This run uses the IHP SG13G2 PDK with a modified .lib file. The gates' delay, capacitance and power values were changed, so the results differ from those of the original IHP SG13G2. The other PDK files (.lef, .gds, wire RC) are unchanged.

$ cat config.mk
export PLATFORM = ihp-sg13g2
export DESIGN_NAME = pipeline_hazard_ctrl_flat
export DESIGN_NICKNAME = d
export VERILOG_FILES = /design/src/rtl/pipeline_hazard_ctrl_if.sv /design/src/rtl/pipeline_hazard_ctrl.sv /design/src/flat_wrapper.sv
export SDC_FILE = /design/constraint.sdc
export NUM_CORES = 1
export LEC_CHECK = 0
export ABC_AREA = 0
export ABC_CLOCK_PERIOD_IN_PS = 2100
export BUFFER_PORTS_ARGS = -buffer_cell sg13g2_buf_4
export CAP_MARGIN = 20
export CORE_MARGIN = 20
export CORE_UTILIZATION = 50
export CTS_CLUSTER_DIAMETER = 100
export DETAILED_ROUTE_END_ITERATION = 10
export LIB_FILES = /design/modified/sg13g2_stdcell_typ_1p20V_25C.lib
export PLACE_DENSITY_LB_ADDON = 0.05
export SETUP_SLACK_MARGIN = 0.2
export SYNTH_ARGS = -nofsm -noshare
export SYNTH_HDL_FRONTEND = slang
export SYNTH_SLANG_ARGS = --single-unit
$ cat constraint.sdc
create_clock -name clk -period 2.1 [get_ports clk]
set_input_delay 0.315 -clock clk [delete_from_list [all_inputs] [get_ports clk]]
set_output_delay 0.315 -clock clk [all_outputs]
set_load 0.03 [all_outputs]
$ cat src/rtl/pipeline_hazard_ctrl_if.sv
// Handshake bundle between the ID/EX pipeline stages and the hazard controller.
// master: pipeline side (drives decode/EX info, receives enables).
// slave : hazard controller (receives decode/EX info, drives enables).
interface pipeline_hazard_ctrl_if;
  logic [4:0]  ID_Rs;
  logic [4:0]  ID_Rt;
  logic        ID_uses_rs;
  logic        ID_uses_rt;
  logic        ID_is_muldiv;
  logic        ID_muldiv_op;
  logic        ID_reads_hilo;
  logic        EX_memread;
  logic        EX_regwrite;
  logic [4:0]  EX_writereg;
  logic        EX_branch_taken;
  logic        PC_write;
  logic        IFID_write;
  logic        IFID_flush;
  logic        IDEX_flush;
  logic        muldiv_start;
  logic        muldiv_busy;
  logic        muldiv_done;
  logic [31:0] stall_cycles;

  modport master (
    output ID_Rs, ID_Rt, ID_uses_rs, ID_uses_rt, ID_is_muldiv, ID_muldiv_op,
           ID_reads_hilo, EX_memread, EX_regwrite, EX_writereg, EX_branch_taken,
    input  PC_write, IFID_write, IFID_flush, IDEX_flush, muldiv_start,
           muldiv_busy, muldiv_done, stall_cycles
  );

  modport slave (
    input  ID_Rs, ID_Rt, ID_uses_rs, ID_uses_rt, ID_is_muldiv, ID_muldiv_op,
           ID_reads_hilo, EX_memread, EX_regwrite, EX_writereg, EX_branch_taken,
    output PC_write, IFID_write, IFID_flush, IDEX_flush, muldiv_start,
           muldiv_busy, muldiv_done, stall_cycles
  );
endinterface

$ cat src/rtl/pipeline_hazard_ctrl.sv
// Stall/flush sequencer for the 5-stage pipeline: load-use detection,
// taken-branch flushing, MULT/DIV issue and occupancy tracking, and a
// saturating stall-cycle counter.
module pipeline_hazard_ctrl #(
  parameter int MUL_CYCLES = 4,
  parameter int DIV_CYCLES = 32,
  parameter int CNT_W      = 6
) (
  input  logic                 clk,
  input  logic                 reset,
  pipeline_hazard_ctrl_if.slave bus
);

  typedef enum logic {S_IDLE = 1'b0, S_BUSY = 1'b1} state_t;

  // Counter reload values: the counter reaches zero in the final BUSY cycle.
  localparam logic [CNT_W-1:0] MUL_LOAD = CNT_W'(MUL_CYCLES - 1);
  localparam logic [CNT_W-1:0] DIV_LOAD = CNT_W'(DIV_CYCLES - 1);

  state_t           r_state;
  state_t           w_state_next;
  logic [CNT_W-1:0] r_cnt;
  logic [CNT_W-1:0] w_cnt_next;
  logic             r_done;
  logic [31:0]      r_stall_cycles;

  logic w_load_use;
  logic w_struct;
  logic w_busy;
  logic w_start;
  logic w_stall_inc;
  logic w_pc_write;
  logic w_ifid_write;
  logic w_ifid_flush;
  logic w_idex_flush;

  assign w_busy = (r_state == S_BUSY);

  // Hazard terms; register $0 never creates a dependency.
  assign w_load_use = bus.EX_memread && bus.EX_regwrite && (bus.EX_writereg != 5'd0) &&
                      ((bus.ID_uses_rs && (bus.ID_Rs == bus.EX_writereg)) ||
                       (bus.ID_uses_rt && (bus.ID_Rt == bus.EX_writereg)));
  assign w_struct   = w_busy && (bus.ID_is_muldiv || bus.ID_reads_hilo);

  // State, occupancy counter and done pulse; done marks the BUSY->IDLE edge.
  always_ff @(posedge clk) begin
    if (reset) begin
      r_state <= S_IDLE;
      r_cnt   <= '0;
      r_done  <= 1'b0;
    end else begin
      r_state <= w_state_next;
      r_cnt   <= w_cnt_next;
      r_done  <= w_busy && (r_cnt == '0);
    end
  end

  // Next state: issue from IDLE, count down while BUSY.
  always_comb begin
    w_state_next = r_state;
    w_cnt_next   = r_cnt;
    case (r_state)
      S_IDLE: begin
        if (w_start) begin
          w_state_next = S_BUSY;
          w_cnt_next   = bus.ID_muldiv_op ? DIV_LOAD : MUL_LOAD;
        end
      end
      S_BUSY: begin
        if (r_cnt == '0) begin
          w_state_next = S_IDLE;
        end else begin
          w_cnt_next = r_cnt - 1'b1;
        end
      end
      default: w_state_next = S_IDLE;
    endcase
  end

  // Pipeline enables: a taken branch wins over any stall, stalls over normal flow.
  always_comb begin
    w_pc_write   = 1'b1;
    w_ifid_write = 1'b1;
    w_ifid_flush = 1'b0;
    w_idex_flush = 1'b0;
    w_start      = 1'b0;
    w_stall_inc  = 1'b0;
    if (bus.EX_branch_taken) begin
      w_ifid_flush = 1'b1;
      w_idex_flush = 1'b1;
    end else if (w_load_use || w_struct) begin
      w_pc_write   = 1'b0;
      w_ifid_write = 1'b0;
      w_idex_flush = 1'b1;
      w_stall_inc  = 1'b1;
    end
    // In IDLE struct is impossible, so only the branch and load-use block issue.
    if (bus.ID_is_muldiv && !w_busy && !bus.EX_branch_taken && !w_load_use) begin
      w_start = 1'b1;
    end
  end

  // Stall-cycle performance counter, saturating at all ones.
  always_ff @(posedge clk) begin
    if (reset) begin
      r_stall_cycles <= 32'd0;
    end else if (w_stall_inc && (r_stall_cycles != 32'hFFFF_FFFF)) begin
      r_stall_cycles <= r_stall_cycles + 32'd1;
    end
  end

  assign bus.PC_write     = w_pc_write;
  assign bus.IFID_write   = w_ifid_write;
  assign bus.IFID_flush   = w_ifid_flush;
  assign bus.IDEX_flush   = w_idex_flush;
  assign bus.muldiv_start = w_start;
  assign bus.muldiv_busy  = w_busy;
  assign bus.muldiv_done  = r_done;
  assign bus.stall_cycles = r_stall_cycles;

endmodule
$ cat src/flat_wrapper.sv
// flat-port wrapper written by rule: the top's interface ports become plain ports
module pipeline_hazard_ctrl_flat 
#(
  parameter int MUL_CYCLES = 4,
  parameter int DIV_CYCLES = 32,
  parameter int CNT_W      = 6
)
  (clk, reset, bus_ID_Rs, bus_ID_Rt, bus_ID_uses_rs, bus_ID_uses_rt, bus_ID_is_muldiv, bus_ID_muldiv_op, bus_ID_reads_hilo, bus_EX_memread, bus_EX_regwrite, bus_EX_writereg, bus_EX_branch_taken, bus_PC_write, bus_IFID_write, bus_IFID_flush, bus_IDEX_flush, bus_muldiv_start, bus_muldiv_busy, bus_muldiv_done, bus_stall_cycles);
  pipeline_hazard_ctrl_if bus_i ();
  input  logic clk;
  input  logic reset;
  input wire logic [$bits(bus_i.ID_Rs)-1:0] bus_ID_Rs;
  input wire logic [$bits(bus_i.ID_Rt)-1:0] bus_ID_Rt;
  input wire logic [$bits(bus_i.ID_uses_rs)-1:0] bus_ID_uses_rs;
  input wire logic [$bits(bus_i.ID_uses_rt)-1:0] bus_ID_uses_rt;
  input wire logic [$bits(bus_i.ID_is_muldiv)-1:0] bus_ID_is_muldiv;
  input wire logic [$bits(bus_i.ID_muldiv_op)-1:0] bus_ID_muldiv_op;
  input wire logic [$bits(bus_i.ID_reads_hilo)-1:0] bus_ID_reads_hilo;
  input wire logic [$bits(bus_i.EX_memread)-1:0] bus_EX_memread;
  input wire logic [$bits(bus_i.EX_regwrite)-1:0] bus_EX_regwrite;
  input wire logic [$bits(bus_i.EX_writereg)-1:0] bus_EX_writereg;
  input wire logic [$bits(bus_i.EX_branch_taken)-1:0] bus_EX_branch_taken;
  output wire logic [$bits(bus_i.PC_write)-1:0] bus_PC_write;
  output wire logic [$bits(bus_i.IFID_write)-1:0] bus_IFID_write;
  output wire logic [$bits(bus_i.IFID_flush)-1:0] bus_IFID_flush;
  output wire logic [$bits(bus_i.IDEX_flush)-1:0] bus_IDEX_flush;
  output wire logic [$bits(bus_i.muldiv_start)-1:0] bus_muldiv_start;
  output wire logic [$bits(bus_i.muldiv_busy)-1:0] bus_muldiv_busy;
  output wire logic [$bits(bus_i.muldiv_done)-1:0] bus_muldiv_done;
  output wire logic [$bits(bus_i.stall_cycles)-1:0] bus_stall_cycles;
  assign bus_i.ID_Rs = bus_ID_Rs;
  assign bus_i.ID_Rt = bus_ID_Rt;
  assign bus_i.ID_uses_rs = bus_ID_uses_rs;
  assign bus_i.ID_uses_rt = bus_ID_uses_rt;
  assign bus_i.ID_is_muldiv = bus_ID_is_muldiv;
  assign bus_i.ID_muldiv_op = bus_ID_muldiv_op;
  assign bus_i.ID_reads_hilo = bus_ID_reads_hilo;
  assign bus_i.EX_memread = bus_EX_memread;
  assign bus_i.EX_regwrite = bus_EX_regwrite;
  assign bus_i.EX_writereg = bus_EX_writereg;
  assign bus_i.EX_branch_taken = bus_EX_branch_taken;
  assign bus_PC_write = bus_i.PC_write;
  assign bus_IFID_write = bus_i.IFID_write;
  assign bus_IFID_flush = bus_i.IFID_flush;
  assign bus_IDEX_flush = bus_i.IDEX_flush;
  assign bus_muldiv_start = bus_i.muldiv_start;
  assign bus_muldiv_busy = bus_i.muldiv_busy;
  assign bus_muldiv_done = bus_i.muldiv_done;
  assign bus_stall_cycles = bus_i.stall_cycles;
  pipeline_hazard_ctrl #(.MUL_CYCLES(MUL_CYCLES), .DIV_CYCLES(DIV_CYCLES), .CNT_W(CNT_W)) u_core (.clk(clk), .reset(reset), .bus(bus_i));
endmodule
$ cat ihp-sg13g2_excerpts/config.mk
# From ihp-sg13g2/config.mk (excerpt)
# The design's config.mk overrides what is set with ?=.
export DONT_USE_CELLS += \
sg13g2_lgcp_1 \
sg13g2_sighold \
sg13g2_slgcp_1 \
sg13g2_dfrbp_2
export IO_PLACER_V ?= Metal2
export IO_PLACER_H ?= Metal3
export CORE_MARGIN ?= 17.5
export PLACE_DENSITY ?= 0.65
export MIN_ROUTING_LAYER    ?= Metal2
export MAX_ROUTING_LAYER    ?= Metal5
$ cat ihp-sg13g2_excerpts/tech.lef
# From ihp-sg13g2/lef/sg13g2_tech.lef (excerpt)
LAYER Metal1
  TYPE ROUTING ;
  DIRECTION HORIZONTAL ;
  PITCH 0.42 ;
  WIDTH 0.16 ;
END Metal1
LAYER Metal2
  TYPE ROUTING ;
  DIRECTION VERTICAL ;
  PITCH 0.48 ;
  WIDTH 0.20 ;
END Metal2
LAYER Metal3
  TYPE ROUTING ;
  DIRECTION HORIZONTAL ;
  PITCH 0.42 ;
  WIDTH 0.20 ;
END Metal3
LAYER Metal4
  TYPE ROUTING ;
  DIRECTION VERTICAL ;
  PITCH 0.48 ;
  WIDTH 0.20 ;
END Metal4
LAYER Metal5
  TYPE ROUTING ;
  DIRECTION HORIZONTAL ;
  PITCH 0.42 ;
  WIDTH 0.20 ;
END Metal5
# From ihp-sg13g2/lef/sg13g2_stdcell.lef (excerpt)
SITE CoreSite
  CLASS CORE ;
  SIZE 0.48 BY 3.78 ;
END CoreSite
$ cat ihp-sg13g2_excerpts/setRC.tcl
# From ihp-sg13g2/setRC.tcl (excerpt)
# kohm/um and pF/um, for estimates until the routed wires are extracted.
set_layer_rc -layer Metal2 -resistance 2.53519E-03 -capacitance 1.69121E-04
set_layer_rc -layer Metal3 -resistance 1.54329E-03 -capacitance 1.82832E-04
set_layer_rc -layer Metal4 -resistance 6.31424E-04 -capacitance 1.66454E-04
set_layer_rc -layer Metal5 -resistance 6.84051E-04 -capacitance 8.57431E-05
set_wire_rc -signal -resistance 2.07259E-03 -capacitance 1.73072E-04
set_wire_rc -clock -resistance 2.48603E-03 -capacitance 1.44812E-04
$ cat ihp-sg13g2_excerpts/modified/cells.lib
/* modified .lib (not the original values) */
/* An excerpt, not the whole library; the values are the modified ones that the flow read. Cells:
   for some kinds of gate, the type with the most total area after synthesis of the first run. It
   also covers part of the worst setup path after synthesis of the first run. Delay tables are given
   for some arcs of that path, cut to the rows and columns near its slews and loads. Of an arc's
   conditions, only those that set its delay on the path are kept. The other tables are samples, cut
   to their first index points. Everything else is left out. */
/* /design/modified/sg13g2_stdcell_typ_1p20V_25C.lib (modified) */
library (sg13g2_stdcell_typ_1p20V_25C) {
  delay_model : table_lookup;
  capacitive_load_unit (1,pf);
  leakage_power_unit : "1pW";
  time_unit : "1ns";
  voltage_unit : "1V";
  input_threshold_pct_fall : 50;
  input_threshold_pct_rise : 50;
  nom_voltage : 1.2;
  output_threshold_pct_fall : 50;
  output_threshold_pct_rise : 50;
  slew_lower_threshold_pct_fall : 20;
  slew_lower_threshold_pct_rise : 20;
  slew_upper_threshold_pct_fall : 80;
  slew_upper_threshold_pct_rise : 80;
  power_lut_template (POWER_7x7ds1) {
    variable_1 : input_transition_time;
    variable_2 : total_output_net_capacitance;
  }
  lu_table_template (TIMING_DELAY_7x7ds1) {
    variable_1 : input_net_transition;
    variable_2 : total_output_net_capacitance;
  }
  power_lut_template (passive_POWER_7x1ds1) {
    variable_1 : input_transition_time;
  }
  cell (sg13g2_a21oi_1) {
    area : 9.072;
    cell_leakage_power : 133.938;
    pin (Y) {
      direction : "output";
      function : "!((A1*A2)+B1)";
    }
    pin (A1) {
      direction : "input";
      capacitance : 0.00241114;
      rise_capacitance : 0.00238874;
      fall_capacitance : 0.00243354;
    }
    pin (A2) {
      direction : "input";
      capacitance : 0.00243959;
      rise_capacitance : 0.00247666;
      fall_capacitance : 0.00240253;
    }
    pin (B1) {
      direction : "input";
      capacitance : 0.00230263;
      rise_capacitance : 0.00235904;
      fall_capacitance : 0.00224623;
    }
  }
  cell (sg13g2_a22oi_1) {
    area : 10.8486;
    pin (Y) {
      direction : "output";
      function : "!((A1*A2)+(B1*B2))";
      timing () {
        related_pin : "A1";
        timing_sense : negative_unate;
        timing_type : combinational;
        when : "(A2 * B1)";
        cell_fall (TIMING_DELAY_7x7ds1) {
          index_1 ("0.0966, 0.174");
          index_2 ("0.001, 0.0234");
          values ( \
            "0.0913034, 0.218051", \
            "0.11576, 0.262943" \
          );
        }
      }
    }
    pin (A1) {
      direction : "input";
      capacitance : 0.00248289;
      rise_capacitance : 0.00246446;
      fall_capacitance : 0.00250132;
    }
    pin (A2) {
      direction : "input";
      capacitance : 0.00247655;
      rise_capacitance : 0.00251765;
      fall_capacitance : 0.00243546;
    }
    pin (B1) {
      direction : "input";
      capacitance : 0.0024303;
      rise_capacitance : 0.00254004;
      fall_capacitance : 0.00232056;
    }
    pin (B2) {
      direction : "input";
      capacitance : 0.00241231;
      rise_capacitance : 0.00246303;
      fall_capacitance : 0.0023616;
    }
  }
  cell (sg13g2_and2_1) {
    area : 9.072;
    cell_leakage_power : 130.73;
    pin (X) {
      direction : "output";
      function : "(A*B)";
      timing () {
        related_pin : "A";
        timing_sense : positive_unate;
        timing_type : combinational;
        cell_rise (TIMING_DELAY_7x7ds1) {
          index_1 ("0.0186, 0.0966, 0.174");
          index_2 ("0.001, 0.0234, 0.039");
          values ( \
            "0.0709383, 0.144538, 0.1913", \
            "0.105381, 0.180022, 0.226703", \
            "0.127984, 0.203509, 0.250431" \
          );
        }
      }
    }
    pin (A) {
      direction : "input";
      capacitance : 0.00236458;
      rise_capacitance : 0.00236626;
      fall_capacitance : 0.00236289;
    }
    pin (B) {
      direction : "input";
      capacitance : 0.00235859;
      rise_capacitance : 0.00240823;
      fall_capacitance : 0.00230895;
    }
  }
  cell (sg13g2_buf_1) {
    area : 7.2576;
    cell_leakage_power : 79.4282;
    pin (X) {
      direction : "output";
      function : "A";
      timing () {
        related_pin : "A";
        timing_sense : positive_unate;
        timing_type : combinational;
        cell_fall (TIMING_DELAY_7x7ds1) {
          index_1 ("0.0186, 0.0966, 0.174");
          index_2 ("0.0234, 0.039");
          values ( \
            "0.084155, 0.111364", \
            "0.110866, 0.138126", \
            "0.127502, 0.154847" \
          );
        }
      }
    }
    pin (A) {
      direction : "input";
      capacitance : 0.00196915;
      rise_capacitance : 0.00199468;
      fall_capacitance : 0.00194362;
    }
  }
  cell (sg13g2_dfrbpq_1) {
    area : 48.9888;
    cell_leakage_power : 490.095;
    pin (Q) {
      direction : "output";
      function : "IQ";
      timing () {
        related_pin : "CLK";
        timing_sense : non_unate;
        timing_type : rising_edge;
        cell_rise (TIMING_DELAY_7x7ds1) {
          index_1 ("0.0186, 0.0966");
          index_2 ("0.001, 0.0234");
          values ( \
            "0.115671, 0.163951", \
            "0.143473, 0.192179" \
          );
        }
      }
    }
    pin (CLK) {
      direction : "input";
      capacitance : 0.00202187;
      rise_capacitance : 0.00216763;
      fall_capacitance : 0.00185181;
      internal_power () {
        rise_power (passive_POWER_7x1ds1) {
          index_1 ("0.0186, 0.0966");
          values ( \
            "0.00927931, 0.00895482" \
          );
        }
      }
    }
    pin (D) {
      direction : "input";
      capacitance : 0.00103632;
      rise_capacitance : 0.00102896;
      fall_capacitance : 0.0010437;
    }
    pin (RESET_B) {
      direction : "input";
      capacitance : 0.00371326;
      rise_capacitance : 0.00372051;
      fall_capacitance : 0.00370722;
    }
    ff (IQ,IQN) {
      clear : "RESET_B'";
      clocked_on : "CLK";
      next_state : "D";
    }
  }
  cell (sg13g2_inv_1) {
    area : 5.4432;
    cell_leakage_power : 69.3035;
    pin (Y) {
      direction : "output";
      function : "!(A)";
      timing () {
        related_pin : "A";
        timing_sense : negative_unate;
        timing_type : combinational;
        cell_fall (TIMING_DELAY_7x7ds1) {
          index_1 ("0.0186, 0.0966");
          index_2 ("0.0234, 0.039");
          values ( \
            "0.059883, 0.0884846", \
            "0.0978155, 0.12905" \
          );
        }
      }
    }
    pin (A) {
      direction : "input";
      capacitance : 0.00197854;
      rise_capacitance : 0.00201425;
      fall_capacitance : 0.00194284;
    }
  }
  cell (sg13g2_mux2_1) {
    area : 18.144;
    cell_leakage_power : 169.974;
    pin (X) {
      direction : "output";
      function : "(!S*A0)+(S*A1)";
      timing () {
        related_pin : "A0";
        timing_sense : positive_unate;
        timing_type : combinational;
        cell_rise (TIMING_DELAY_7x7ds1) {
          index_1 ("0.0186, 0.0966");
          index_2 ("0.001, 0.0234");
          values ( \
            "0.0878716, 0.166418", \
            "0.127371, 0.206288" \
          );
        }
      }
    }
    pin (A0) {
      direction : "input";
      capacitance : 0.00278055;
      rise_capacitance : 0.00282301;
      fall_capacitance : 0.00273808;
    }
    pin (A1) {
      direction : "input";
      capacitance : 0.00288461;
      rise_capacitance : 0.0029269;
      fall_capacitance : 0.00284232;
    }
    pin (S) {
      direction : "input";
      capacitance : 0.00505031;
      rise_capacitance : 0.00509659;
      fall_capacitance : 0.00500403;
    }
  }
  cell (sg13g2_nand4_1) {
    area : 10.8864;
    cell_leakage_power : 129.116;
    pin (Y) {
      direction : "output";
      function : "!(A*B*C*D)";
      timing () {
        related_pin : "A";
        timing_sense : negative_unate;
        timing_type : combinational;
        cell_rise (TIMING_DELAY_7x7ds1) {
          index_1 ("0.0186, 0.0966");
          index_2 ("0.001, 0.0234, 0.039");
          values ( \
            "0.0307975, 0.10255, 0.151408", \
            "0.0593536, 0.151418, 0.20175" \
          );
        }
      }
    }
    pin (A) {
      direction : "input";
      capacitance : 0.00287103;
      rise_capacitance : 0.00290247;
      fall_capacitance : 0.00283958;
    }
    pin (B) {
      direction : "input";
      capacitance : 0.00301034;
      rise_capacitance : 0.00310698;
      fall_capacitance : 0.00291369;
    }
    pin (C) {
      direction : "input";
      capacitance : 0.00302907;
      rise_capacitance : 0.00313842;
      fall_capacitance : 0.00291972;
    }
    pin (D) {
      direction : "input";
      capacitance : 0.00299934;
      rise_capacitance : 0.00312127;
      fall_capacitance : 0.00287742;
    }
  }
  cell (sg13g2_nor2_1) {
    area : 7.2576;
    cell_leakage_power : 90.3866;
    pin (Y) {
      direction : "output";
      function : "!(A+B)";
      internal_power () {
        related_pin : "B";
        rise_power (POWER_7x7ds1) {
          index_1 ("0.0186, 0.0966");
          index_2 ("0.001, 0.0234");
          values ( \
            "0.00261938, 0.0031093", \
            "0.00252156, 0.00281228" \
          );
        }
      }
    }
    pin (A) {
      direction : "input";
      capacitance : 0.00310149;
      rise_capacitance : 0.00307242;
      fall_capacitance : 0.00313056;
    }
    pin (B) {
      direction : "input";
      capacitance : 0.00297744;
      rise_capacitance : 0.00305263;
      fall_capacitance : 0.00290225;
    }
  }
  cell (sg13g2_nor4_1) {
    area : 10.8864;
    pin (Y) {
      direction : "output";
      function : "!(A+B+C+D)";
      timing () {
        related_pin : "A";
        timing_sense : negative_unate;
        timing_type : combinational;
        cell_rise (TIMING_DELAY_7x7ds1) {
          index_1 ("0.0186, 0.0966, 0.174");
          index_2 ("0.001, 0.0234, 0.039");
          values ( \
            "0.0834264, 0.275473, 0.407498", \
            "0.101636, 0.294245, 0.426604", \
            "0.113769, 0.308147, 0.440768" \
          );
        }
      }
    }
    pin (A) {
      direction : "input";
      capacitance : 0.00304648;
      rise_capacitance : 0.00301145;
      fall_capacitance : 0.00308151;
    }
    pin (B) {
      direction : "input";
      capacitance : 0.00306306;
      rise_capacitance : 0.00305375;
      fall_capacitance : 0.00307236;
    }
    pin (C) {
      direction : "input";
      capacitance : 0.00303178;
      rise_capacitance : 0.00304589;
      fall_capacitance : 0.00301765;
    }
    pin (D) {
      direction : "input";
      capacitance : 0.00288924;
      rise_capacitance : 0.00298295;
      fall_capacitance : 0.00279554;
    }
  }
  cell (sg13g2_o21ai_1) {
    area : 9.072;
    cell_leakage_power : 112.71;
    pin (Y) {
      direction : "output";
      function : "!((A1+A2)*B1)";
      timing () {
        related_pin : "A1";
        timing_sense : negative_unate;
        timing_type : combinational;
        cell_rise (TIMING_DELAY_7x7ds1) {
          index_1 ("0.0966, 0.174, 0.3294");
          index_2 ("0.001, 0.0234");
          values ( \
            "0.0753252, 0.202265", \
            "0.0899684, 0.224174", \
            "0.110742, 0.264272" \
          );
        }
      }
    }
    pin (A1) {
      direction : "input";
      capacitance : 0.00242752;
      rise_capacitance : 0.00249421;
      fall_capacitance : 0.00236082;
    }
    pin (A2) {
      direction : "input";
      capacitance : 0.00240523;
      rise_capacitance : 0.00253983;
      fall_capacitance : 0.00227064;
    }
    pin (B1) {
      direction : "input";
      capacitance : 0.00231093;
      rise_capacitance : 0.00237573;
      fall_capacitance : 0.00224614;
    }
  }
  cell (sg13g2_or3_1) {
    area : 12.7008;
    cell_leakage_power : 152.404;
    pin (X) {
      direction : "output";
      function : "(A+B+C)";
      timing () {
        related_pin : "A";
        timing_sense : positive_unate;
        timing_type : combinational;
        cell_rise (TIMING_DELAY_7x7ds1) {
          index_1 ("0.0186, 0.0966, 0.174");
          index_2 ("0.001, 0.0234, 0.039");
          values ( \
            "0.0677842, 0.138807, 0.184702", \
            "0.110714, 0.182151, 0.228004", \
            "0.139901, 0.212484, 0.258298" \
          );
        }
      }
    }
    pin (A) {
      direction : "input";
      capacitance : 0.00210133;
      rise_capacitance : 0.0021099;
      fall_capacitance : 0.00209276;
    }
    pin (B) {
      direction : "input";
      capacitance : 0.00204738;
      rise_capacitance : 0.00207715;
      fall_capacitance : 0.00201761;
    }
    pin (C) {
      direction : "input";
      capacitance : 0.00194649;
      rise_capacitance : 0.00202451;
      fall_capacitance : 0.00186849;
    }
  }
  cell (sg13g2_tiehi) {
    area : 7.2576;
    cell_leakage_power : 41.2269;
    pin (L_HI) {
      direction : "output";
      function : "1";
    }
  }
  cell (sg13g2_xor2_1) {
    area : 14.5152;
    cell_leakage_power : 182.969;
    pin (X) {
      direction : "output";
      function : "(A^B)";
      timing () {
        related_pin : "A";
        timing_sense : positive_unate;
        timing_type : combinational;
        when : "!B";
        cell_fall (TIMING_DELAY_7x7ds1) {
          index_1 ("0.0186, 0.0966");
          index_2 ("0.001, 0.0234, 0.039");
          values ( \
            "0.110448, 0.187979, 0.232601", \
            "0.146893, 0.225703, 0.270546" \
          );
        }
      }
      internal_power () {
        related_pin : "B";
        rise_power (POWER_7x7ds1) {
          index_1 ("0.0186, 0.0966, 0.174");
          index_2 ("0.001, 0.0234, 0.039");
          values ( \
            "0.00816371, 0.00768268, 0.00743399", \
            "0.0073631, 0.00729933, 0.00713865", \
            "0.00718429, 0.00720862, 0.0070907" \
          );
        }
      }
    }
    pin (A) {
      direction : "input";
      capacitance : 0.00557291;
      rise_capacitance : 0.00563924;
      fall_capacitance : 0.00550657;
    }
    pin (B) {
      direction : "input";
      capacitance : 0.00498154;
      rise_capacitance : 0.00506027;
      fall_capacitance : 0.00490282;
    }
  }
}
Results with the modified .lib:
Yosys cells after proc, flatten, opt, wreduce, memory -nomap -nowiden

Cells that the tools add are included.

Reduce and logical (&&, ||, !) cells: 20
Bitwise operators: 1
Divide/modulo/power cells: 0
$add $sub $neg: 2
Multiplexer cells: 14
Equal/unequal tests: 5
Order comparisons: 0
Shifts and indexed selects: 0
$mul: 0

Operator list:

| operator                                          | count |
|---|---|
| adder 32 x 1 -> 32 bit (second input constant)    | 1 |
| != test 32 bit (second input constant)            | 1 |
| two-way mux 6 bit                                 | 2 |
| one-hot mux 6 bit (2 select lines)                | 1 |
| logical AND 1 bit                                 | 11 |
| == test 5 bit                                     | 2 |
| two-way mux 1 bit                                 | 9 |
| zero test 6 bit                                   | 1 |
| subtractor 6 x 1 -> 6 bit (second input constant) | 1 |
| two-way mux 5 bit                                 | 1 |
| nonzero test 5 bit                                | 1 |
| != test 2 bit (second input constant)             | 2 |
| zero test 1 bit                                   | 3 |
| logical OR 1 bit                                  | 3 |
| one-hot mux 1 bit (2 select lines)                | 1 |
| AND reduction 2 bit                               | 1 |
| NOT 1 bit                                         | 1 |

Input port bits: 25
ROM bits: 0
Latch bits: 0
Memories kept: 0
Register bits after elaboration: 40
Output and inout port bits: 39
RAM bits: 0
Word-level logic and storage cells: 46

Logic depth before layout (Yosys ltp)

Gate-level depths: netlist of the first run.

Depth in word-level cells: 9
Gate-level depth with buffers: 9
Gate-level depth less buffers: 7

Least setup slack after synthesis of the first run

OpenSTA, ideal clock, no wires.

Path kind: input-to-output
Start: in bus_EX_writereg[2]
End: out bus_PC_write
Buffers on the path: 2
Stages: 7
Data required time: 1.785 ns
Arrival: 1.129 ns
Slack: 0.656 ns
Cell sequence: xor2_1 > nor4_1 > a22oi_1 > o21ai_1 > buf_8 > inv_1 > buf_1

Cells in the longest elaborated chain, start to end: 7

Ends and longest elaborated chain:

| item                                        | line                                                   | text |
|---|---|---|
| start: declaration                          | flat_wrapper.sv:21                                     | `input wire logic [$bits(bus_i.EX_writereg)-1:0] bus_EX_writereg;` |
| == test 5 bit, on equally long branches     | pipeline_hazard_ctrl.sv:41, pipeline_hazard_ctrl.sv:42 |  |
| logical AND 1 bit, on equally long branches | pipeline_hazard_ctrl.sv:41, pipeline_hazard_ctrl.sv:42 |  |
| logical OR 1 bit                            | pipeline_hazard_ctrl.sv:41                             | `((bus.ID_uses_rs && (bus.ID_Rs == bus.EX_writereg)) \|\|` |
| logical AND 1 bit *                         | pipeline_hazard_ctrl.sv:40                             | `assign w_load_use = bus.EX_memread && bus.EX_regwrite && (bus.EX_writereg != 5'd0) &&` |
| logical OR 1 bit *                          | pipeline_hazard_ctrl.sv:91                             | `end else if (w_load_use \|\| w_struct) begin` |
| two-way mux 1 bit * (2 in a row)            | -                                                      |  |
| end: declaration                            | flat_wrapper.sv:23                                     | `output wire logic [$bits(bus_i.PC_write)-1:0] bus_PC_write;` |

Mark *: on every way between the ends. The rest lies on a longest branch, timed or not.

Worst setup path after layout of the first run

Start: in bus_EX_writereg[2]
End: out bus_IFID_write

Cells in the longest elaborated chain, start to end: 7

Ends and longest elaborated chain:

| item                                        | line                                                   | text |
|---|---|---|
| == test 5 bit, on equally long branches     | pipeline_hazard_ctrl.sv:41, pipeline_hazard_ctrl.sv:42 |  |
| logical AND 1 bit, on equally long branches | pipeline_hazard_ctrl.sv:41, pipeline_hazard_ctrl.sv:42 |  |
| logical OR 1 bit                            | pipeline_hazard_ctrl.sv:41                             |  |
| logical AND 1 bit *                         | pipeline_hazard_ctrl.sv:40                             |  |
| logical OR 1 bit *                          | pipeline_hazard_ctrl.sv:91                             |  |
| two-way mux 1 bit *                         | pipeline_hazard_ctrl.sv:91                             |  |
| two-way mux 1 bit *                         | pipeline_hazard_ctrl.sv:88                             | `if (bus.EX_branch_taken) begin` |
| end: declaration                            | flat_wrapper.sv:24                                     | `output wire logic [$bits(bus_i.IFID_write)-1:0] bus_IFID_write;` |

Marks and branches as above.

Use of the excerpt's cells after synthesis of the first run

Cells by type:

| library cell     | count | total area (sq um) |
|---|---|---|
| dfrbpq_1         | 40    | 1959.6 |
| xor2_1           | 25    | 362.9 |
| nor2_1           | 39    | 283.0 |
| nand4_1          | 15    | 163.3 |
| a21oi_1          | 11    | 99.8 |
| o21ai_1          | 11    | 99.8 |
| and2_1           | 10    | 90.7 |
| buf_1            | 12    | 87.1 |
| or3_1            | 5     | 63.5 |
| inv_1            | 9     | 49.0 |
| nor4_1           | 4     | 43.5 |
| mux2_1           | 2     | 36.3 |
| a22oi_1          | 1     | 10.8 |
| tiehi            | 1     | 7.3 |
| other types (18) | 71    | 787.4 |
| all cells        | 256   | 4144.1 |

Slew, load and delay along the worst setup path after synthesis of the first run

OpenSTA, ideal clock, no wires.

Path kind: input-to-output
Input arrival: 0.3150 ns

Arc by arc:

| library cell | timing arc | edges        | input slew (ns) | fanout | load capacitance (pF) | arc delay (ns) | output arrival (ns) |
|---|---|---|---|---|---|---|---|
| xor2_1       | A -> X     | fall -> fall | 0.0000          | 1      | 0.0031                | 0.1089         | 0.4239 |
| nor4_1       | A -> Y     | fall -> rise | 0.0469          | 2      | 0.0048                | 0.1228         | 0.5467 |
| a22oi_1      | A1 -> Y    | rise -> fall | 0.1041          | 4      | 0.0102                | 0.1466         | 0.6934 |
| o21ai_1      | A1 -> Y    | fall -> rise | 0.1144          | 3      | 0.0130                | 0.1478         | 0.8412 |
| buf_8        | A -> X     | rise -> rise | 0.1322          | 10     | 0.0284                | 0.0905         | 0.9316 |
| inv_1        | A -> Y     | rise -> fall | 0.0255          | 2      | 0.0319                | 0.0790         | 1.0107 |
| buf_1        | A -> X     | fall -> fall | 0.0844          | 1      | 0.0300                | 0.1182         | 1.1289 |

Arrival: 1.1289 ns
Data required time: 1.7850 ns
Slack: 0.6561 ns

Results with the modified .lib:
==> results.ini, run 1 <==
[outcome]
status=complete, no violations

[yosys]
post-synth-top-count-cell=dfrbpq_1
yosys.area.top_type=dfrbpq_1
yosysWarnings=1
synth_cells=256
avgSynthCellArea_sq_um=16.2
netlist_area_sq_um=4140
seq_area_frac_synth=0.473
netlist.area_leader.share=0.473
ys_ff_latch=40
synthFlopType=dfrbpq_1
synthTopCellsByCount=dfrbpq_1, nor2_1, xor2_1, nand4_1, buf_1
ys_types=32
ys_top_cells_by_area=dfrbpq_1, xor2_1, nor2_1

[cts]
numClockSinks=40
cts_setup_buffers=0
cts_tree=built
cts-root-buf=buf_4
clk_pin_slew_ns=0.03
clock_path_buffers=2
numCtsBuffers=9
postCtsHoldBufs=0
cts_resized=0
clock_latency_ns=0.16
ctsHtreeMaxLevel=3

[sta]
relSlewSlack=0.872
tns_ns=0
drv_fanout=0
hold_ws_ns=0.204
min_period_ns=1.63
setup_viol=0
rsz0062_at_grt=no
max_freq_ghz=0.615
period_share=0.774
slew_violations=0
worst_slew_pin_slew_ns=0.321
hold_viol=0
skew_ns=0.00246

[worst_setup_path]
worstRegToRegCells=6
startpoint_type=input port
rrSetupSlack_ns=0.59
crit_type=input port to output port
cp.arrival_ns=1.31
crit_path_max_fanout=8
regToRegEndpoint=u_core.bus.stall_cycles[30]
cp-end-kind=output port
r2r-start=u_core.bus.stall_cycles[13]
cp.required_ns=1.78

[power]
p_per_area_nw_per_um2=250
p_leak_nw=142
pwr-share-clk=0.238
internal_power_mw=1.15
p_sw_frac=0.160
netSwitchingPower_uw=218
comb_power_share=0.108
ir_drop_v=0.00182
p_seq_frac=0.654

[drt]
wl_per_cell_microns=21.6
wl_metal2_mm=4.27
vias=1969
antenna_left=0
routed_wl_mm=7.94
drt-initial-drc-count=45
metal3_length_mm=3.56
metal4RoutedLength_microns=102
vias_per_cell=5.37
drc=0
first_pass_iters=4
highest_layer=Metal4

[die]
rows=23
core_area_sq_um=7890
die_h_microns=131
start_util=0.525
n_tap_cell=0
io_pins=64
dieWidth_microns=131
dieArea_sq_um=17200

[worst_hold_path]
worstHoldPathType=flip-flop to flip-flop
holdPathEnd=u_core.r_cnt[5]
holdCritStartpoint=u_core.r_cnt[5]
whs_path_depth=2

[placement]
gp_congestion=0.593
dpl.hpwl_mm=6.52
numPortBuffers=63

[global_route]
grt_pass1_wl_mm=12.9
grt_pass1_vias=2038
antenna_found_initial=0
grt_usage=0.0664
grt_max_degree=9
grt-ovfl-total=0

[cells_and_area]
fin_nets=394
area_growth_pct=31.7
final_util=0.692
drive_gt1_frac=0.207
diodes=0

[run]
drv_cap=0

-- routing by layer --
layer	vias up	GRT usage
Metal5	-	0
Metal3	24	0.103
Metal4	0	0
Metal1	1092	-
Metal2	853	0.172
-- cell usage in the layout (no fill, tap or decap), types with 5 or more instances in the layout --
| cell | count |
|---|---|
| a21oi_1 | 11 |
| and2_1 | 10 |
| buf_1 | 13 |
| buf_4 | 72 |
| dfrbpq_1 | 40 |
| inv_1 | 9 |
| nand2_1 | 10 |
| nand3_1 | 11 |
| nand4_1 | 15 |
| nor2_1 | 39 |
| nor3_1 | 9 |
| o21ai_1 | 11 |
| or2_1 | 5 |
| or3_1 | 5 |
| tiehi | 40 |
| xnor2_1 | 11 |
| xor2_1 | 25 |
-- power by group through the flow --
stage | Clock, mW | Sequential (mW) | Combinational [mW]
finish | 0.325 | 0.893 | 0.147
CTS | 0.336 | 0.893 | 0.147
detailed placement | 0 | 0.901 | 0.146
global placement | 0 | 0.900 | 0.144
floorplan | 0 | 0.902 | 0.0838
global route | 0.360 | 0.894 | 0.164
-- worst max-delay path, cell delays in order --
cell and delay, ns:
buf_4 0.05, xor2_1 0.12, nor4_1 0.15, a22oi_1 0.19, o21ai_1 0.19, buf_1 0.16
inv_1 0.06, buf_4 0.07
-- flip-flops by register name (all words and copies together) (netlist names) --
name,flops
u_core.bus.muldiv_busy,1
u_core.bus.muldiv_done,1
u_core.bus.stall_cycles,32
u_core.r_cnt,6
-- metrics by stage --
step / power (mW) / std cells / cell area [sq um] / worst slack, ns
after floorplan: 0.985 / 295 / 4430 / 0.656
after global placement: 1.04 / 358 / 5330 / 0.486
after detailed placement: 1.05 / 358 / 5330 / 0.450
after CTS: 1.38 / 367 / 5460 / 0.467
after global routing: 1.42 / 367 / 5460 / 0.330
final: 1.37 / 367 / 5460 / 0.475
-- area by class of cell --
type,instances,area [sq um]
Tie cell,40,290
Sequential cell,40,1960
Timing Repair Buffer,76,1010
Clock buffer,9,131
Fill cell,396,2430
Inverter,9,49.0
Multi-Input combinational cell,193,2020
-- cells by family after synthesis --
group           synth area share
compound gates            0.0608
xor+xnor                   0.126
buf+inv                   0.0385
flops                      0.473
mux                      0.00876
other cells              0.00175
simple gates               0.291
-- how the worst max path moves through the flow --
stage                                  start                          end  slack [ns]  cells past startpoint
final                     bus_EX_writereg[2]               bus_IFID_write        0.47                      8
after global routing      bus_EX_writereg[3]                 bus_PC_write        0.33                      8
after global placement    bus_EX_writereg[4]  u_core.bus.stall_cycles[30]        0.49                      8
after CTS                 bus_EX_writereg[2]               bus_IFID_write        0.47                      8
after floorplan           bus_EX_writereg[2]                 bus_PC_write        0.66                      7
after detailed placement  bus_EX_writereg[2]  u_core.bus.stall_cycles[20]        0.45                      9
No activity file was read; power rests on OpenSTA's default activity.
==> inputs of run 2 (changes only) <==
ABC_AREA = 1   (was 0)
ABC_CLOCK_PERIOD_IN_PS = 1600   (was 2100)
clock period = 1.6 ns   (was 2.1 ns; I/O delays follow)
Results with the modified .lib:
==> results.ini, run 2 <==
[outcome]
status=finished with violations
violations=negative setup slack

[placement]
gp_congestion=0.494
numPortBuffers=63
dpl.hpwl_mm=7.79

[sta]
min_period_ns=1.93
setup_viol=32
drv_fanout=0
relSlewSlack=0.926
hold_viol=0
skew_ns=0.00773
slew_violations=0
worst_slew_pin_slew_ns=0.185
setup_slack_ns=-0.331
rsz0062_at_grt=yes
max_freq_ghz=0.518
period_share=1.21
hold_ws_ns=0.206

[cells_and_area]
diodes=0
fin_nets=567
final_util=0.835
largest_reg_flops=32
drive_gt1_frac=0.359
mostFrequentLayoutCell=buf_4
mostFrequentLayoutCells=buf_4, buf_1, nor2_1
area_growth_pct=58.3
fill_cells=319

[yosys]
avgSynthCellArea_sq_um=13.2
netlist.area_leader.share=0.431
ys_top_cells_by_area=dfrbpq_1, nor2_1, nor3_1
post-synth-top-count-cell=nor2_1
synth_cells=345
seq_area_frac_synth=0.431
netlist_area_sq_um=4550
synthTopCellsByCount=nor2_1, nor3_1, inv_1, dfrbpq_1, nor2b_1
synthFlopType=dfrbpq_1
yosys.area.top_type=dfrbpq_1
ys_ff_latch=40
ys_types=21
yosysWarnings=1

[worst_setup_path]
cp-end-kind=flip-flop
rrSetupSlack_ns=-0.33
cp.arrival_ns=2.01
cp.required_ns=1.68
crit_path_max_fanout=2
crit_path_max_incr_delay_ns=0.14
crit_family=simple AND/OR/NAND/NOR gates
r2r-start=u_core.bus.stall_cycles[1]
worstRegToRegCells=24
path_cells=nand2_2 > nor4_2 > buf_2 > nand2_2 > nor4_2 > nand2_2 > nor4_2 > nand2_2 > nor4_2 > buf_1 > buf_1 > buf_1 > buf_1 > buf_2 > buf_1 > buf_1 > buf_1 > buf_1 > buf_1 > buf_1 > xnor2_1 > nor3_2 > nor2_1 > nor2_1
crit_slowest_cell=dfrbpq_2
regToRegEndpoint=u_core.bus.stall_cycles[20]
cpMostUsedCell=buf_1
cp_num_buf_inv=12
crit_type=flip-flop to flip-flop
startpoint_type=flip-flop

[die]
rows=24
dieArea_sq_um=18300
dieWidth_microns=135
io_pins=64
core_area_sq_um=8620
start_util=0.528
die_h_microns=135
n_tap_cell=0

[global_route]
grt_pass1_vias=2789
grt-ovfl-total=0
antenna_found_initial=0
grt_max_degree=9
grt_usage=0.0869
grt_pass1_wl_mm=17.6

[cts]
numCtsBuffers=9
clk_pin_slew_ns=0.04
clock_path_buffers=2
cts_tree=built
postCtsHoldBufs=0
ctsHtreeMaxLevel=3
clock_latency_ns=0.17
cts-root-buf=buf_4
numClockSinks=40

[drt]
wl_per_cell_microns=23.2
routed_wl_mm=12.6
vias=2993
antenna_left=0
drc=0
drt-initial-drc-count=202
vias_per_cell=5.48
first_pass_iters=4

[worst_hold_path]
whs_path_depth=2
worstHoldPathType=flip-flop to flip-flop
holdPathEnd=u_core.r_cnt[5]
holdCritStartpoint=u_core.r_cnt[5]

[power]
p_leak_nw=125
ir_drop_v=0.00244
p_per_area_nw_per_um2=270
p_total_mw=1.94

[run]
drv_cap=0

[run 2: area by class of cell]
cell class	instances	area, sq um	area share
clock buffers	15	174	0.0242
inverters	51	290	0.0403
multi-input cells	241	2590	0.359
flip-flops and latches	40	1970	0.273
tie cells	40	290	0.0403
repair buffers	159	1890	0.263
[run 2: cell families (layout without fill, tap and decap cells)]
kind of cell	after synthesis	after routing	synth area share
simple gates	202	202	0.390
other cells	1	40	0.00160
buf+inv	63	225	0.0810
xor+xnor	15	15	0.0479
flops	40	40	0.431
compound gates	24	24	0.0486
[run 2: worst reg2reg max path, stage by stage (launching register included)]
cell and delay (ns):
dfrbpq_2 0.14, nand2_2 0.07, nor4_2 0.09, buf_2 0.09, nand2_2 0.08, nor4_2 0.11
nand2_2 0.09, nor4_2 0.11, nand2_2 0.10, nor4_2 0.11, buf_1 0.09, buf_1 0.06
buf_1 0.06, buf_1 0.06, buf_2 0.06, buf_1 0.06, buf_1 0.05, buf_1 0.05
buf_1 0.05, buf_1 0.05, buf_1 0.05, xnor2_1 0.09, nor3_2 0.06, nor2_1 0.03
nor2_1 0.04
[run 2: repair_timing]
item | 4_1_cts | 5_1_grt
pin swaps | 21 | 20
setup buffers | 55 | 7
endpoints found under the setup margin | 33 | 36
cloned | 0 | 0
resized for setup | 45 | 69
[run 2: worst max path at each step]
stage,cells past startpoint,start,endpoint
CTS,17,u_core.bus.stall_cycles[1],u_core.bus.stall_cycles[1]
global route,24,u_core.bus.stall_cycles[1],u_core.bus.stall_cycles[20]
floorplan,16,u_core.bus.stall_cycles[1],u_core.bus.stall_cycles[12]
global placement,16,u_core.bus.stall_cycles[1],u_core.bus.stall_cycles[18]
detailed placement,18,u_core.bus.stall_cycles[3],u_core.bus.stall_cycles[24]
finish,24,u_core.bus.stall_cycles[1],u_core.bus.stall_cycles[20]
[run 2: metal layers]
layer	vias to the layer above	GRT usage	routed length, microns
Metal4	0	0.00732	1030
Metal3	135	0.116	4810
Metal5	-	0	0
Metal2	1361	0.241	6810
Metal1	1497	-	-
[run 2: power by group]
part           internal, mW  total (mW)  switching (mW)
combinational         0.127       0.253           0.126
sequential             1.17        1.18          0.0130
clock                 0.296       0.509           0.213
total                  1.59        1.94           0.352
[run 2: stage by stage]
stage | instance area (sq um) | setup TNS [ns] | cells | setup slack, ns
after floorplan | 4870 | -3.55 | 384 | -0.133
after global placement | 5940 | 0 | 469 | 0.0336
after detailed placement | 5940 | -2.24 | 469 | -0.113
after CTS | 6760 | -1.36 | 539 | -0.0649
after global routing | 7200 | -12.22 | 546 | -0.455
final | 7200 | -8.17 | 546 | -0.331
